`config.mk`:
```
export PLATFORM = asap7
export DESIGN_NAME = seq_pattern_tx
export DESIGN_NICKNAME = d
export VERILOG_FILES = /design/src/rtl/seq_pkg.sv /design/src/rtl/seq_shift_reg.sv /design/src/rtl/seq_pattern_tx.sv
export SDC_FILE = /design/constraint.sdc
export NUM_CORES = 1
export LEC_CHECK = 0
export BUFFER_PORTS_ARGS = -buffer_cell BUFx2_ASAP7_75t_R
export CAP_MARGIN = 0
export CORE_MARGIN = 0.5
export CORE_UTILIZATION = 58
export CORNER = WC
export CTS_BUF_LIST = BUFx8_ASAP7_75t_R BUFx16f_ASAP7_75t_R
export CTS_CLUSTER_DIAMETER = 30
export DETAILED_ROUTE_END_ITERATION = 10
export PLACE_DENSITY_LB_ADDON = 0.05
export SKIP_LAST_GASP = 1
export SYNTH_ARGS = -nofsm -noshare
export SYNTH_HDL_FRONTEND = slang
export SYNTH_SLANG_ARGS = --single-unit
```
`constraint.sdc`:
```
# times in ps, capacitances in fF
create_clock -name clk -period 420 [get_ports clk]
set_input_delay 21 -clock clk [delete_from_list [all_inputs] [get_ports clk]]
set_output_delay 21 -clock clk [all_outputs]
set_load 2 [all_outputs]
```
`src/rtl/seq_pkg.sv`:
```
// Shared types and constants for the serial sequence path: transmitter FSM states
// and the reference pattern recognised by the downstream detector.
package seq_pkg;

  typedef enum logic [1:0] {
    TX_IDLE  = 2'd0,
    TX_SHIFT = 2'd1,
    TX_GAP   = 2'd2
  } seq_tx_state_t;

  localparam logic [3:0] PAT_1011 = 4'b1011;

endpackage

```
`src/rtl/seq_shift_reg.sv`:
```
// Parallel-load pattern register that presents the bit after the current MSB.
// A shift rotates the contents so the register never needs a fill value.
module seq_shift_reg
  import seq_pkg::*;
#(
  parameter int PAT_W = 4
) (
  input  logic             clk,
  input  logic             load,
  input  logic             reload,
  input  logic             shift,
  input  logic [PAT_W-1:0] load_d,
  input  logic [PAT_W-1:0] reload_d,
  output logic             nxt_bit
);

  logic [PAT_W-1:0] q;

  always_ff @(posedge clk) begin
    if (load) begin
      q <= load_d;
    end else if (reload) begin
      q <= reload_d;
    end else if (shift) begin
      q <= {q[PAT_W-2:0], q[PAT_W-1]};
    end
  end

  // q[PAT_W-1] is the bit currently on the line; the next one sits just below it.
  assign nxt_bit = q[PAT_W-2];

endmodule

```
`src/rtl/seq_pattern_tx.sv`:
```
// Serial pattern transmitter: sends a captured pattern MSB-first a programmable
// number of times with optional idle gaps, then pulses done_o.
module seq_pattern_tx
  import seq_pkg::*;
#(
  parameter int PAT_W = 4,
  parameter int CNT_W = 8,
  parameter int GAP_W = 4
) (
  input  logic             clk,
  input  logic             rst,
  input  logic             start_i,
  input  logic [PAT_W-1:0] pattern_i,
  input  logic [CNT_W-1:0] repeat_i,
  input  logic [GAP_W-1:0] gap_i,
  output logic             bit_o,
  output logic             bit_vld_o,
  output logic             busy_o,
  output logic             done_o
);

  localparam int IDX_W = (PAT_W > 1) ? $clog2(PAT_W) : 1;
  localparam logic [IDX_W-1:0] IDX_LAST = IDX_W'(PAT_W - 1);
  localparam logic [CNT_W-1:0] REPS_ONE = CNT_W'(1);
  localparam logic [GAP_W-1:0] GAP_ONE  = GAP_W'(1);
  localparam logic [GAP_W-1:0] GAP_ZERO = '0;

  seq_tx_state_t    state;
  logic [IDX_W-1:0] idx;
  logic [CNT_W-1:0] reps_left;
  logic [GAP_W-1:0] gap_cnt;
  logic [PAT_W-1:0] pat_r;
  logic [GAP_W-1:0] gap_r;

  logic sr_load;
  logic sr_reload;
  logic sr_shift;
  logic sr_nxt;
  logic accept;

  assign accept = (state == TX_IDLE) && start_i;

  // Frame parameters are data: captured on accept, no reset needed.
  always_ff @(posedge clk) begin
    if (accept) begin
      pat_r <= pattern_i;
      gap_r <= gap_i;
    end
  end

  always_comb begin
    sr_load   = accept;
    sr_shift  = 1'b0;
    sr_reload = 1'b0;
    if (state == TX_SHIFT) begin
      if (idx != IDX_LAST) begin
        sr_shift = 1'b1;
      end else if (reps_left != REPS_ONE && gap_r == GAP_ZERO) begin
        sr_reload = 1'b1;
      end
    end else if (state == TX_GAP && gap_cnt == GAP_ONE) begin
      sr_reload = 1'b1;
    end
  end

  seq_shift_reg #(
    .PAT_W(PAT_W)
  ) u_shift (
    .clk     (clk),
    .load    (sr_load),
    .reload  (sr_reload),
    .shift   (sr_shift),
    .load_d  (pattern_i),
    .reload_d(pat_r),
    .nxt_bit (sr_nxt)
  );

  // Outputs are registered alongside the state so each reflects the current cycle.
  always_ff @(posedge clk) begin
    if (rst) begin
      state     <= TX_IDLE;
      idx       <= '0;
      reps_left <= '0;
      gap_cnt   <= '0;
      bit_o     <= 1'b0;
      bit_vld_o <= 1'b0;
      busy_o    <= 1'b0;
      done_o    <= 1'b0;
    end else begin
      done_o <= 1'b0;
      case (state)
        TX_IDLE: begin
          bit_o     <= 1'b0;
          bit_vld_o <= 1'b0;
          busy_o    <= 1'b0;
          if (start_i) begin
            if (repeat_i == '0) begin
              done_o <= 1'b1;
            end else begin
              state     <= TX_SHIFT;
              idx       <= '0;
              reps_left <= repeat_i;
              bit_o     <= pattern_i[PAT_W-1];
              bit_vld_o <= 1'b1;
              busy_o    <= 1'b1;
            end
          end
        end
        TX_SHIFT: begin
          if (idx != IDX_LAST) begin
            idx   <= idx + 1'b1;
            bit_o <= sr_nxt;
          end else if (reps_left == REPS_ONE) begin
            state     <= TX_IDLE;
            idx       <= '0;
            reps_left <= '0;
            bit_o     <= 1'b0;
            bit_vld_o <= 1'b0;
            busy_o    <= 1'b0;
            done_o    <= 1'b1;
          end else if (gap_r == GAP_ZERO) begin
            // Back-to-back repeat: no bubble between the last and first bits.
            idx       <= '0;
            reps_left <= reps_left - 1'b1;
            bit_o     <= pat_r[PAT_W-1];
          end else begin
            state     <= TX_GAP;
            idx       <= '0;
            gap_cnt   <= gap_r;
            reps_left <= reps_left - 1'b1;
            bit_o     <= 1'b0;
            bit_vld_o <= 1'b0;
          end
        end
        TX_GAP: begin
          if (gap_cnt == GAP_ONE) begin
            state     <= TX_SHIFT;
            gap_cnt   <= '0;
            bit_o     <= pat_r[PAT_W-1];
            bit_vld_o <= 1'b1;
          end else begin
            gap_cnt <= gap_cnt - 1'b1;
          end
        end
        default: begin
          state     <= TX_IDLE;
          bit_o     <= 1'b0;
          bit_vld_o <= 1'b0;
          busy_o    <= 1'b0;
        end
      endcase
    end
  end

endmodule

```
==> impl_metrics.env, run 1 <==
export IMPL_status="finished, final reports clean"
export IMPL_final_cells=295
export IMPL_ys_ff_latch=32
export IMPL_tns_ps=0
export IMPL_num_vias=2033
export IMPL_pwr_share_seq_pct=43.6
export IMPL_areaGrowthSynthToFinish_pct=13.31
export IMPL_intPower_mw=0.1621
export IMPL_fp_row_count=25
export IMPL_ctsLongestPathBuffers=2
export IMPL_die_h_um=7.858
export IMPL_portBuffers=22
export IMPL_report_final_slew_viol_count=0
export IMPL_p_comb_share_pct=31.4
export IMPL_startpoint="state[1]$_SDFFE_PP0P_"
export IMPL_insertion_delay_ps=67
export IMPL_synthTopCellsByArea="DFFHQNx1 (34%), AO21x1 (7.1%), NOR2x1 (5.5%), AND3x1 (4.2%), NAND2x1 (4.2%)"
export IMPL_placedCellCount=279
export IMPL_ys_warn_count=1
export IMPL_firstDrtPassIters=4
export IMPL_r2r_start="state[1]$_SDFFE_PP0P_"
export IMPL_fin_area_um2=30.91
export IMPL_r2r_end="reps_left[4]$_SDFFE_PP0P_"
export IMPL_reg2reg_depth=6
export IMPL_holdCritPathClass="primary input to register"
export IMPL_fmax_mhz=2514
export IMPL_postSynthCellCount=214
export IMPL_core_area_um2=45.93
export IMPL_htreeDepth=2
export IMPL_startpoint_type="register"
export IMPL_cts_sinks=32
export IMPL_grt_pass1_wl_um=792
export IMPL_cts_root_buf="BUFx8"
export IMPL_yosysSeqAreaShare_pct=34.21
export IMPL_min_to="reps_left[0]$_SDFFE_PP0P_"
export IMPL_postPlaceCellArea_um2=29.26
export IMPL_p_switching_mw=0.07240
export IMPL_syn_avg_cell_area_um2=0.1275
export IMPL_grt_overflow=0
export IMPL_dieArea_um2=61.75
export IMPL_finalCriticalPeriod_ps=397.7
export IMPL_cts_tree="done"
export IMPL_syn_cell_area_um2=27.28
export IMPL_clk_pin_slew_ps=22
export IMPL_synth_area_leader_cell="DFFHQNx1"
export IMPL_endpoint_kind="register"
export IMPL_rsz0062_at_grt="false"
export IMPL_synthesis_nets=233
export IMPL_setup_viol=0
export IMPL_yosysUniqueCellTypes=34
export IMPL_drc_errors=0
export IMPL_p_leak_nw=345.9
export IMPL_drtAntennaViolNets=0
export IMPL_start_util_pct=59.40
export IMPL_dp_hpwl_um=360.9
export IMPL_via_per_inst=6.892
export IMPL_peakVddDrop_uv=1651
export IMPL_fin_nets=263
export IMPL_final_period_utilization_pct=94.70
export IMPL_numCtsBuffers=5
export IMPL_skew_ps=3.392
export IMPL_worstHoldStart="repeat_i[0]"
export IMPL_clkPwrFrac_pct=24.9
export IMPL_wire_per_inst_um=1.590
export IMPL_gp_congestion=0.5208
export IMPL_hold_depth=3
export IMPL_cap_viol_max_count=0
export IMPL_grt_use_total_pct=10.37
export IMPL_async_flop_share_pct=0
export IMPL_grt_pass1_vias=1903
export IMPL_regToRegSetupSlack_ps=22
export IMPL_timing_slew_headroom_pct=48.72
export IMPL_diodes=0
export IMPL_crit_fanout=16
export IMPL_drive_gt1_share_pct=32.24
export IMPL_io_pins=23
export IMPL_ys_flop_type="DFFHQNx1"
export IMPL_routed_wl_um=469
export IMPL_path_class="register to register"
export IMPL_grt_max_degree=17
export IMPL_fp_dieW_um=7.858
export IMPL_utilization_pct=67.30
export IMPL_worst_pin_slew_ps=164.1
export IMPL_required_ps=466
export IMPL_critPathArrivalTime_ps=444
export IMPL_p_sw_share_pct=30.83
export IMPL_hold_viol=0
export IMPL_post_synth_top_area_fraction_pct=34.21
export IMPL_power_per_cell_area_mw_per_mm2=7598
export IMPL_drt_iter0_drc=35
export IMPL_cts_setup_buffers=0
==> power by group through the flow <==
stage	Combinational, mW	Sequential, mW	Clock, mW
after floorplan	0.0708	0.103	0
after global placement	0.0710	0.105	0
after detailed placement	0.0724	0.105	0
after CTS	0.0736	0.102	0.0593
after global routing	0.0773	0.103	0.0618
final	0.0738	0.102	0.0586
==> per-stage QoR <==
step	hold WS [ps]	setup slack (ps)	power [mW]
2_1_floorplan	33.72	32.51	0.1735
3_3_place_gp	59.54	14.12	0.1756
3_5_place_dp	60.03	5.534	0.1772
4_1_cts	6.148	8.394	0.2353
5_1_grt	9.263	0.3333	0.2425
6_report	4.905	22.25	0.2348
==> worst max path at each step <==
| stage | cells past startpoint | to |
|---|---|---|
| 3_5_place_dp | 6 | reps_left[2]$_SDFFE_PP0P_ |
| 6_report | 6 | reps_left[4]$_SDFFE_PP0P_ |
| 2_1_floorplan | 7 | gap_cnt[1]$_SDFFE_PP0P_ |
| 4_1_cts | 6 | reps_left[4]$_SDFFE_PP0P_ |
| 3_3_place_gp | 6 | reps_left[2]$_SDFFE_PP0P_ |
| 5_1_grt | 6 | reps_left[4]$_SDFFE_PP0P_ |
==> Yosys cell counts, drive strengths merged (5+ instances only) <==
master	count
AOI21	5
NOR2	17
OA211	7
AND3	13
AND2	7
DFFHQN	32
AO21	22
INV	21
BUF	20
NAND2	13
AO32	9
AND4	5
OAI21	8
==> repair_timing <==
item	in CTS	in global routing
resized for setup	0	1
setup endpoints to repair	0	5
hold buffers	8	0
endpoints found under the hold margin	8	0
==> critical path: stages, from the launching register on <==
cell	delay [ps]
DFFHQNx1	107
INVx2	39
OR3x2	60
AO32x1	48
BUFx3	53
NAND2x1	30
AO32x1	40
==> per-layer routing <==
metal / wire, um / track usage [%]
M5: 11 / 2.355
M2: 194 / 24.89
M4: 34 / 2.943
M3: 229 / 20.10
M6: 0 / 0
M7: 0 / 0
==> flip-flops by register name, summed over array words and instances (netlist names) <==
signal / count
bit_o: 1
bit_vld_o: 1
busy_o: 1
done_o: 1
gap_cnt: 4
gap_r: 4
idx: 2
pat_r: 4
reps_left: 8
state: 2
u_shift.q: 4
==> area by class of cell <==
| type | instances | area, um^2 |
|---|---|---|
| Tap cell | 50 | 1.458 |
| Clock buffer | 5 | 0.8748 |
| Inverter | 21 | 0.9477 |
| Multi-Input combinational cell | 141 | 14.97 |
| Timing Repair Buffer | 43 | 3.149 |
| Sequential cell | 32 | 9.331 |
| Clock inverter | 3 | 0.1750 |
| Fill cell | 246 | 15.02 |
==> kinds of logic (layout without fill, tap and decap cells) <==
logic type,Yosys count,after routing,synth area share (%)
AOI/OAI and AO/OA,69,69,30.09
xor gates and xnor gates,1,1,0.5879
buffers and inverters,41,72,10.90
DFF,32,32,34.21
and+or+nand+nor,71,71,24.21
==> placed cells by master, fill, tap and decap left out, drive strengths merged, types with 5 or more instances in the layout <==
| cell type | instances |
|---|---|
| OA211 | 7 |
| OAI21 | 8 |
| AOI21 | 5 |
| AND4 | 5 |
| BUF | 48 |
| INV | 24 |
| AO32 | 9 |
| DFFHQN | 32 |
| AO21 | 22 |
| NAND2 | 13 |
| AND2 | 7 |
| AND3 | 13 |
| NOR2 | 17 |
(Power assumes the default switching activity.)
==> run 2: changes to the inputs <==
Settings changed: RECOVER_POWER set to 25.
==> run 2 against run 1 <==
- sequential power about the same
- non-clock buffer count did not move
- first-iteration DRC count did not move
- largest power group unchanged
- critical path depth stayed put
- sequential cell count unchanged
- utilization about the same
- cell count did not move
- worst setup slack did not move
==> impl_metrics.env, run 2 (synthesis gave the netlist of run 1 again) <==
export IMPL_fmax_mhz=2514
export IMPL_min_to="reps_left[0]$_SDFFE_PP0P_"
export IMPL_cts_root_buf="BUFx8"
export IMPL_diodes=0
export IMPL_htreeDepth=2
export IMPL_crit_fanout=16
export IMPL_core_area_um2=45.93
export IMPL_status="finished, final reports clean"
export IMPL_report_final_slew_viol_count=0
export IMPL_critPathArrivalTime_ps=444
export IMPL_cts_sinks=32
export IMPL_path_buf_inv=2
export IMPL_cts_tree="done"
export IMPL_grt_max_degree=17
export IMPL_fin_area_um2=30.90
export IMPL_final_cells=295
export IMPL_dieArea_um2=61.75
export IMPL_largest_reg_flops=8
export IMPL_reg2reg_depth=6
export IMPL_fp_dieW_um=7.858
export IMPL_hold_viol=0
export IMPL_tns_ps=0
export IMPL_num_vias=2033
export IMPL_areaGrowthSynthToFinish_pct=13.26
export IMPL_finalCriticalPeriod_ps=397.7
export IMPL_io_pins=23
export IMPL_ctsLongestPathBuffers=2
export IMPL_grt_pass1_wl_um=792
export IMPL_die_h_um=7.858
export IMPL_worstHoldStart="repeat_i[0]"
export IMPL_cap_viol_max_count=0
export IMPL_insertion_delay_ps=67
export IMPL_required_ps=466
export IMPL_placedCellCount=279
export IMPL_firstDrtPassIters=4
export IMPL_gp_congestion=0.5208
export IMPL_fill_cells=247
export IMPL_regMostFlops="reps_left"
export IMPL_startpoint_type="register"
export IMPL_path_class="register to register"
export IMPL_grt_overflow=0
export IMPL_fin_nets=263
export IMPL_power_per_cell_area_mw_per_mm2=7598
export IMPL_postPlaceCellArea_um2=29.26
export IMPL_cp_cell_sequence="INVx2 > OR3x2 > AO32x1 > BUFx3 > NAND2x1 > AO32x1"
export IMPL_numCtsBuffers=5
export IMPL_drive_gt1_share_pct=31.84
export IMPL_rsz0062_at_grt="false"
export IMPL_path_common_cell="AO32x1"
export IMPL_routed_wl_um=469
export IMPL_fin_hold_ws_ps=4.905
export IMPL_drtAntennaViolNets=0
export IMPL_peakVddDrop_uv=1651
export IMPL_r2r_start="state[1]$_SDFFE_PP0P_"
export IMPL_worst_pin_slew_ps=165.2
export IMPL_slowest_delay_ps=107
export IMPL_timing_slew_headroom_pct=48.38
export IMPL_regArea_um2=9.331
export IMPL_drt_iter0_drc=35
export IMPL_start_util_pct=59.40
export IMPL_startpoint="state[1]$_SDFFE_PP0P_"
export IMPL_grt_use_total_pct=10.37
export IMPL_fp_row_count=25
export IMPL_dp_hpwl_um=360.9
export IMPL_endpoint_kind="register"
export IMPL_hold_depth=3
export IMPL_regToRegSetupSlack_ps=22
export IMPL_r2r_end="reps_left[4]$_SDFFE_PP0P_"
export IMPL_grt_pass1_vias=1903
export IMPL_multi_input_area_um2=14.97
export IMPL_drc_errors=0
export IMPL_holdCritPathClass="primary input to register"
export IMPL_skew_ps=3.392
export IMPL_wire_per_inst_um=1.590
export IMPL_p_leak_nw=345.3
export IMPL_final_cell_mix="BUFx2 (42), DFFHQNx1 (32), AO21x1 (22), INVx1 (21), NOR2x1 (17)"
export IMPL_via_per_inst=6.892
export IMPL_portBuffers=22
export IMPL_crit_slowest_cell="DFFHQNx1"
export IMPL_critPathTopFamily="flip-flops"
export IMPL_final_period_utilization_pct=94.70
export IMPL_final_common_cell="BUFx2"
export IMPL_setup_viol=0
export IMPL_clk_pin_slew_ps=22
## run 2: how the worst max path moves through the flow
stage,endpoint,slack [ps],cells after the start
floorplan,gap_cnt[1]$_SDFFE_PP0P_,33,7
global placement,reps_left[2]$_SDFFE_PP0P_,14,6
detailed placement,reps_left[2]$_SDFFE_PP0P_,6,6
CTS,reps_left[4]$_SDFFE_PP0P_,8,6
global route,reps_left[4]$_SDFFE_PP0P_,0.3,6
finish,reps_left[4]$_SDFFE_PP0P_,22,6
## run 2: cell type report
| type | instances | share of cell area, % |
|---|---|---|
| timing repair buffer | 43 | 10.19 |
| clock buffer | 5 | 2.832 |
| clock inverter | 3 | 0.5663 |
| sequential | 32 | 30.20 |
| tap | 50 | 4.719 |
| inverter | 21 | 3.020 |
| multi-input combinational | 141 | 48.47 |
## run 2: per-stage QoR
step / util [%] / total power, mW / setup slack, ps
global placement: 63.71 / 0.1756 / 14.12
finish: 67.27 / 0.2347 / 22.25
detailed placement: 63.71 / 0.1772 / 5.534
CTS: 67.27 / 0.2353 / 8.394
global route: 67.27 / 0.2424 / 0.3333
floorplan: - / 0.1735 / 32.51
## run 2: power by group
part           switching [mW]  internal (mW)  leakage [nW]
Combinational          0.0369         0.0366           236
Sequential             0.0100         0.0923          90.5
Clock                  0.0254         0.0332          18.6
Total                  0.0723          0.162           345
## run 2: layer usage
metal / global-route usage, % / vias up / wire length, um / share of wire [%]
M1: - / 826 / - / -
M2: 24.89 / 1094 / 194 / 41
M3: 20.10 / 93 / 229 / 49
M4: 2.943 / 20 / 34 / 7.2
M5: 2.355 / 0 / 11 / 2.3
M6: 0 / 0 / 0 / 0
M7: 0 / - / 0 / 0
## run 2: worst reg2reg max path, stage delays in order (launching register included)
cell      delay, ps
DFFHQNx1        107
INVx2            39
OR3x2            60
AO32x1           48
BUFx3            53
NAND2x1          32
AO32x1           40
## run 2: repair_timing
item                       in CTS  in global routing
gates resized for setup         0                  1
hold buffers                    8                  0
hold endpoints to repair        8                  0
setup buffers                   0                  0
setup endpoints to repair       0                  5
==> run 3: changes to the inputs <==
Settings changed: CAP_MARGIN 0 to 20, CORE_ASPECT_RATIO set to 0.5.
==> run 3 against run 2 <==
- via count rose by 0.74%
- global-route usage is 0.23 points lower
- sequential power barely moved
- total power barely moved
- wire length increased by 5.5%
- utilization up 2.5 points
- clock power shrank 3.9%
- hold slack worse by 1.7 ps
- clock skew decreased by 0.81 ps
- largest power group unchanged
- highest routed layer unchanged
==> impl_metrics.env, run 3 (synthesis gave the netlist of run 1 again) <==
export IMPL_status="finished, final reports clean"
export IMPL_hold_viol=0
export IMPL_postPlaceCellArea_um2=29.06
export IMPL_io_pins=23
export IMPL_holdCritPathClass="primary input to register"
export IMPL_path_class="register to register"
export IMPL_dieArea_um2=62.57
export IMPL_ctsLongestPathBuffers=2
export IMPL_fill_cells=249
export IMPL_skew_ps=2.583
export IMPL_drt_iter0_drc=70
export IMPL_numCtsBuffers=5
export IMPL_power_per_cell_area_mw_per_mm2=7627
export IMPL_grt_max_degree=17
export IMPL_die_h_um=5.849
export IMPL_wire_per_inst_um=1.749
export IMPL_drive_gt1_share_pct=33.33
export IMPL_portBuffers=22
export IMPL_routed_wl_um=495
export IMPL_fp_row_count=17
export IMPL_grtUsagem2_pct=25.54
export IMPL_endpoint_kind="register"
export IMPL_finalCriticalPeriod_ps=406.3
export IMPL_start_util_pct=61.83
export IMPL_num_vias=2048
export IMPL_gp_congestion=0.5545
export IMPL_worst_pin_slew_ps=153.5
export IMPL_cts_tree="done"
export IMPL_via_per_inst=7.237
export IMPL_setup_viol=0
export IMPL_fmax_mhz=2461
export IMPL_cap_viol_max_count=0
export IMPL_core_area_um2=44.12
export IMPL_clk_pin_slew_ps=20
export IMPL_regArea_um2=9.331
export IMPL_busiest_layer="M2"
export IMPL_grt_use_total_pct=10.14
export IMPL_tns_ps=0
export IMPL_rsz0062_at_grt="false"
export IMPL_final_period_utilization_pct=96.74
export IMPL_final_common_cell="BUFx2"
export IMPL_drtAntennaViolNets=0
export IMPL_m4_usage_pct=4.018
export IMPL_m3_usage_pct=18.65
export IMPL_firstDrtPassIters=4
export IMPL_report_final_slew_viol_count=0
export IMPL_crit_fanout=6
export IMPL_htreeDepth=2
export IMPL_required_ps=468
export IMPL_regMostFlops="reps_left"
export IMPL_grt_pass1_vias=1815
export IMPL_grt_overflow=0
export IMPL_largest_reg_flops=8
export IMPL_fin_nets=268
export IMPL_cts_root_buf="BUFx8"
export IMPL_critPathArrivalTime_ps=454
export IMPL_p_leak_nw=351.7
export IMPL_final_cell_mix="BUFx2 (45), DFFHQNx1 (32), AO21x1 (22), INVx1 (20), NOR2x1 (17)"
export IMPL_diodes=0
export IMPL_cts_sinks=32
export IMPL_fp_dieW_um=10.70
export IMPL_grt_pass1_wl_um=794
export IMPL_timing_slew_headroom_pct=52.03
export IMPL_multi_input_area_um2=14.97
export IMPL_insertion_delay_ps=66
export IMPL_drc_errors=0
export IMPL_peakVddDrop_uv=2896
export IMPL_startpoint_type="register"
export IMPL_fin_area_um2=30.79
export IMPL_areaGrowthSynthToFinish_pct=12.88
export IMPL_dp_hpwl_um=361.7
-- run 3: final cells by class --
class,count,area share (%)
Sequential cell,32,30.30
Timing Repair Buffer,48,11.60
Multi-Input combinational cell,141,48.63
Clock inverter,2,0.3314
Tap cell,34,3.220
Inverter,21,3.078
Clock buffer,5,2.841
-- run 3: critical path, stage by stage, from the launching register on --
cell      delay, ps
DFFHQNx1         94
BUFx3            38
NAND3x1          15
OR5x1           105
AO221x1          71
AOI211x1         27
OA21x2           36
-- run 3: path summary, 6_finish.rpt --
path	from	endpoint	slack [ps]	cells after the start
worst min-delay path	repeat_i[0]	reps_left[0]$_SDFFE_PP0P_	3	3
worst max register to register	reps_left[4]$_SDFFE_PP0P_	state[0]$_SDFFE_PP0P_	14	6
worst min register to register	pat_r[3]$_DFFE_PP_	pat_r[3]$_DFFE_PP_	81	1
worst max-delay path	reps_left[4]$_SDFFE_PP0P_	state[0]$_SDFFE_PP0P_	14	6
-- run 3: timing repair --
action                     4_1_cts  5_1_grt
hold endpoints to repair         8        0
gates resized for setup          0        1
hold buffers                     8        0
setup endpoints to repair        0        4
setup buffers                    0        2
-- run 3: power by group --
group,total [mW],switching (mW),leakage [nW],internal [mW]
Clock,0.0563,0.0239,17.6,0.0324
Sequential,0.102,0.00949,90.5,0.0923
Combinational,0.0767,0.0379,244,0.0385
Total,0.235,0.0713,352,0.163
-- run 3: metrics by stage --
step	setup slack, ps	util (%)	hold slack, ps	instances	total power [mW]
after global placement	11.25	65.86	59.22	266	0.1775
after CTS	7.006	69.40	2.896	281	0.2342
after detailed placement	6.335	65.86	59.72	266	0.1783
after floorplan	32.51	-	33.72	214	0.1735
after global routing	4.833	69.80	5.863	283	0.2418
final	13.67	69.80	3.161	283	0.2349
-- run 3: layer usage --
| layer | wire (um) | up-vias | share of wire (%) |
|---|---|---|---|
| M1 | - | 835 | - |
| M2 | 207 | 1091 | 42 |
| M3 | 229 | 109 | 46 |
| M4 | 53 | 13 | 11 |
| M5 | 5 | 0 | 1.0 |
| M6 | 0 | 0 | 0 |
| M7 | 0 | - | 0 |
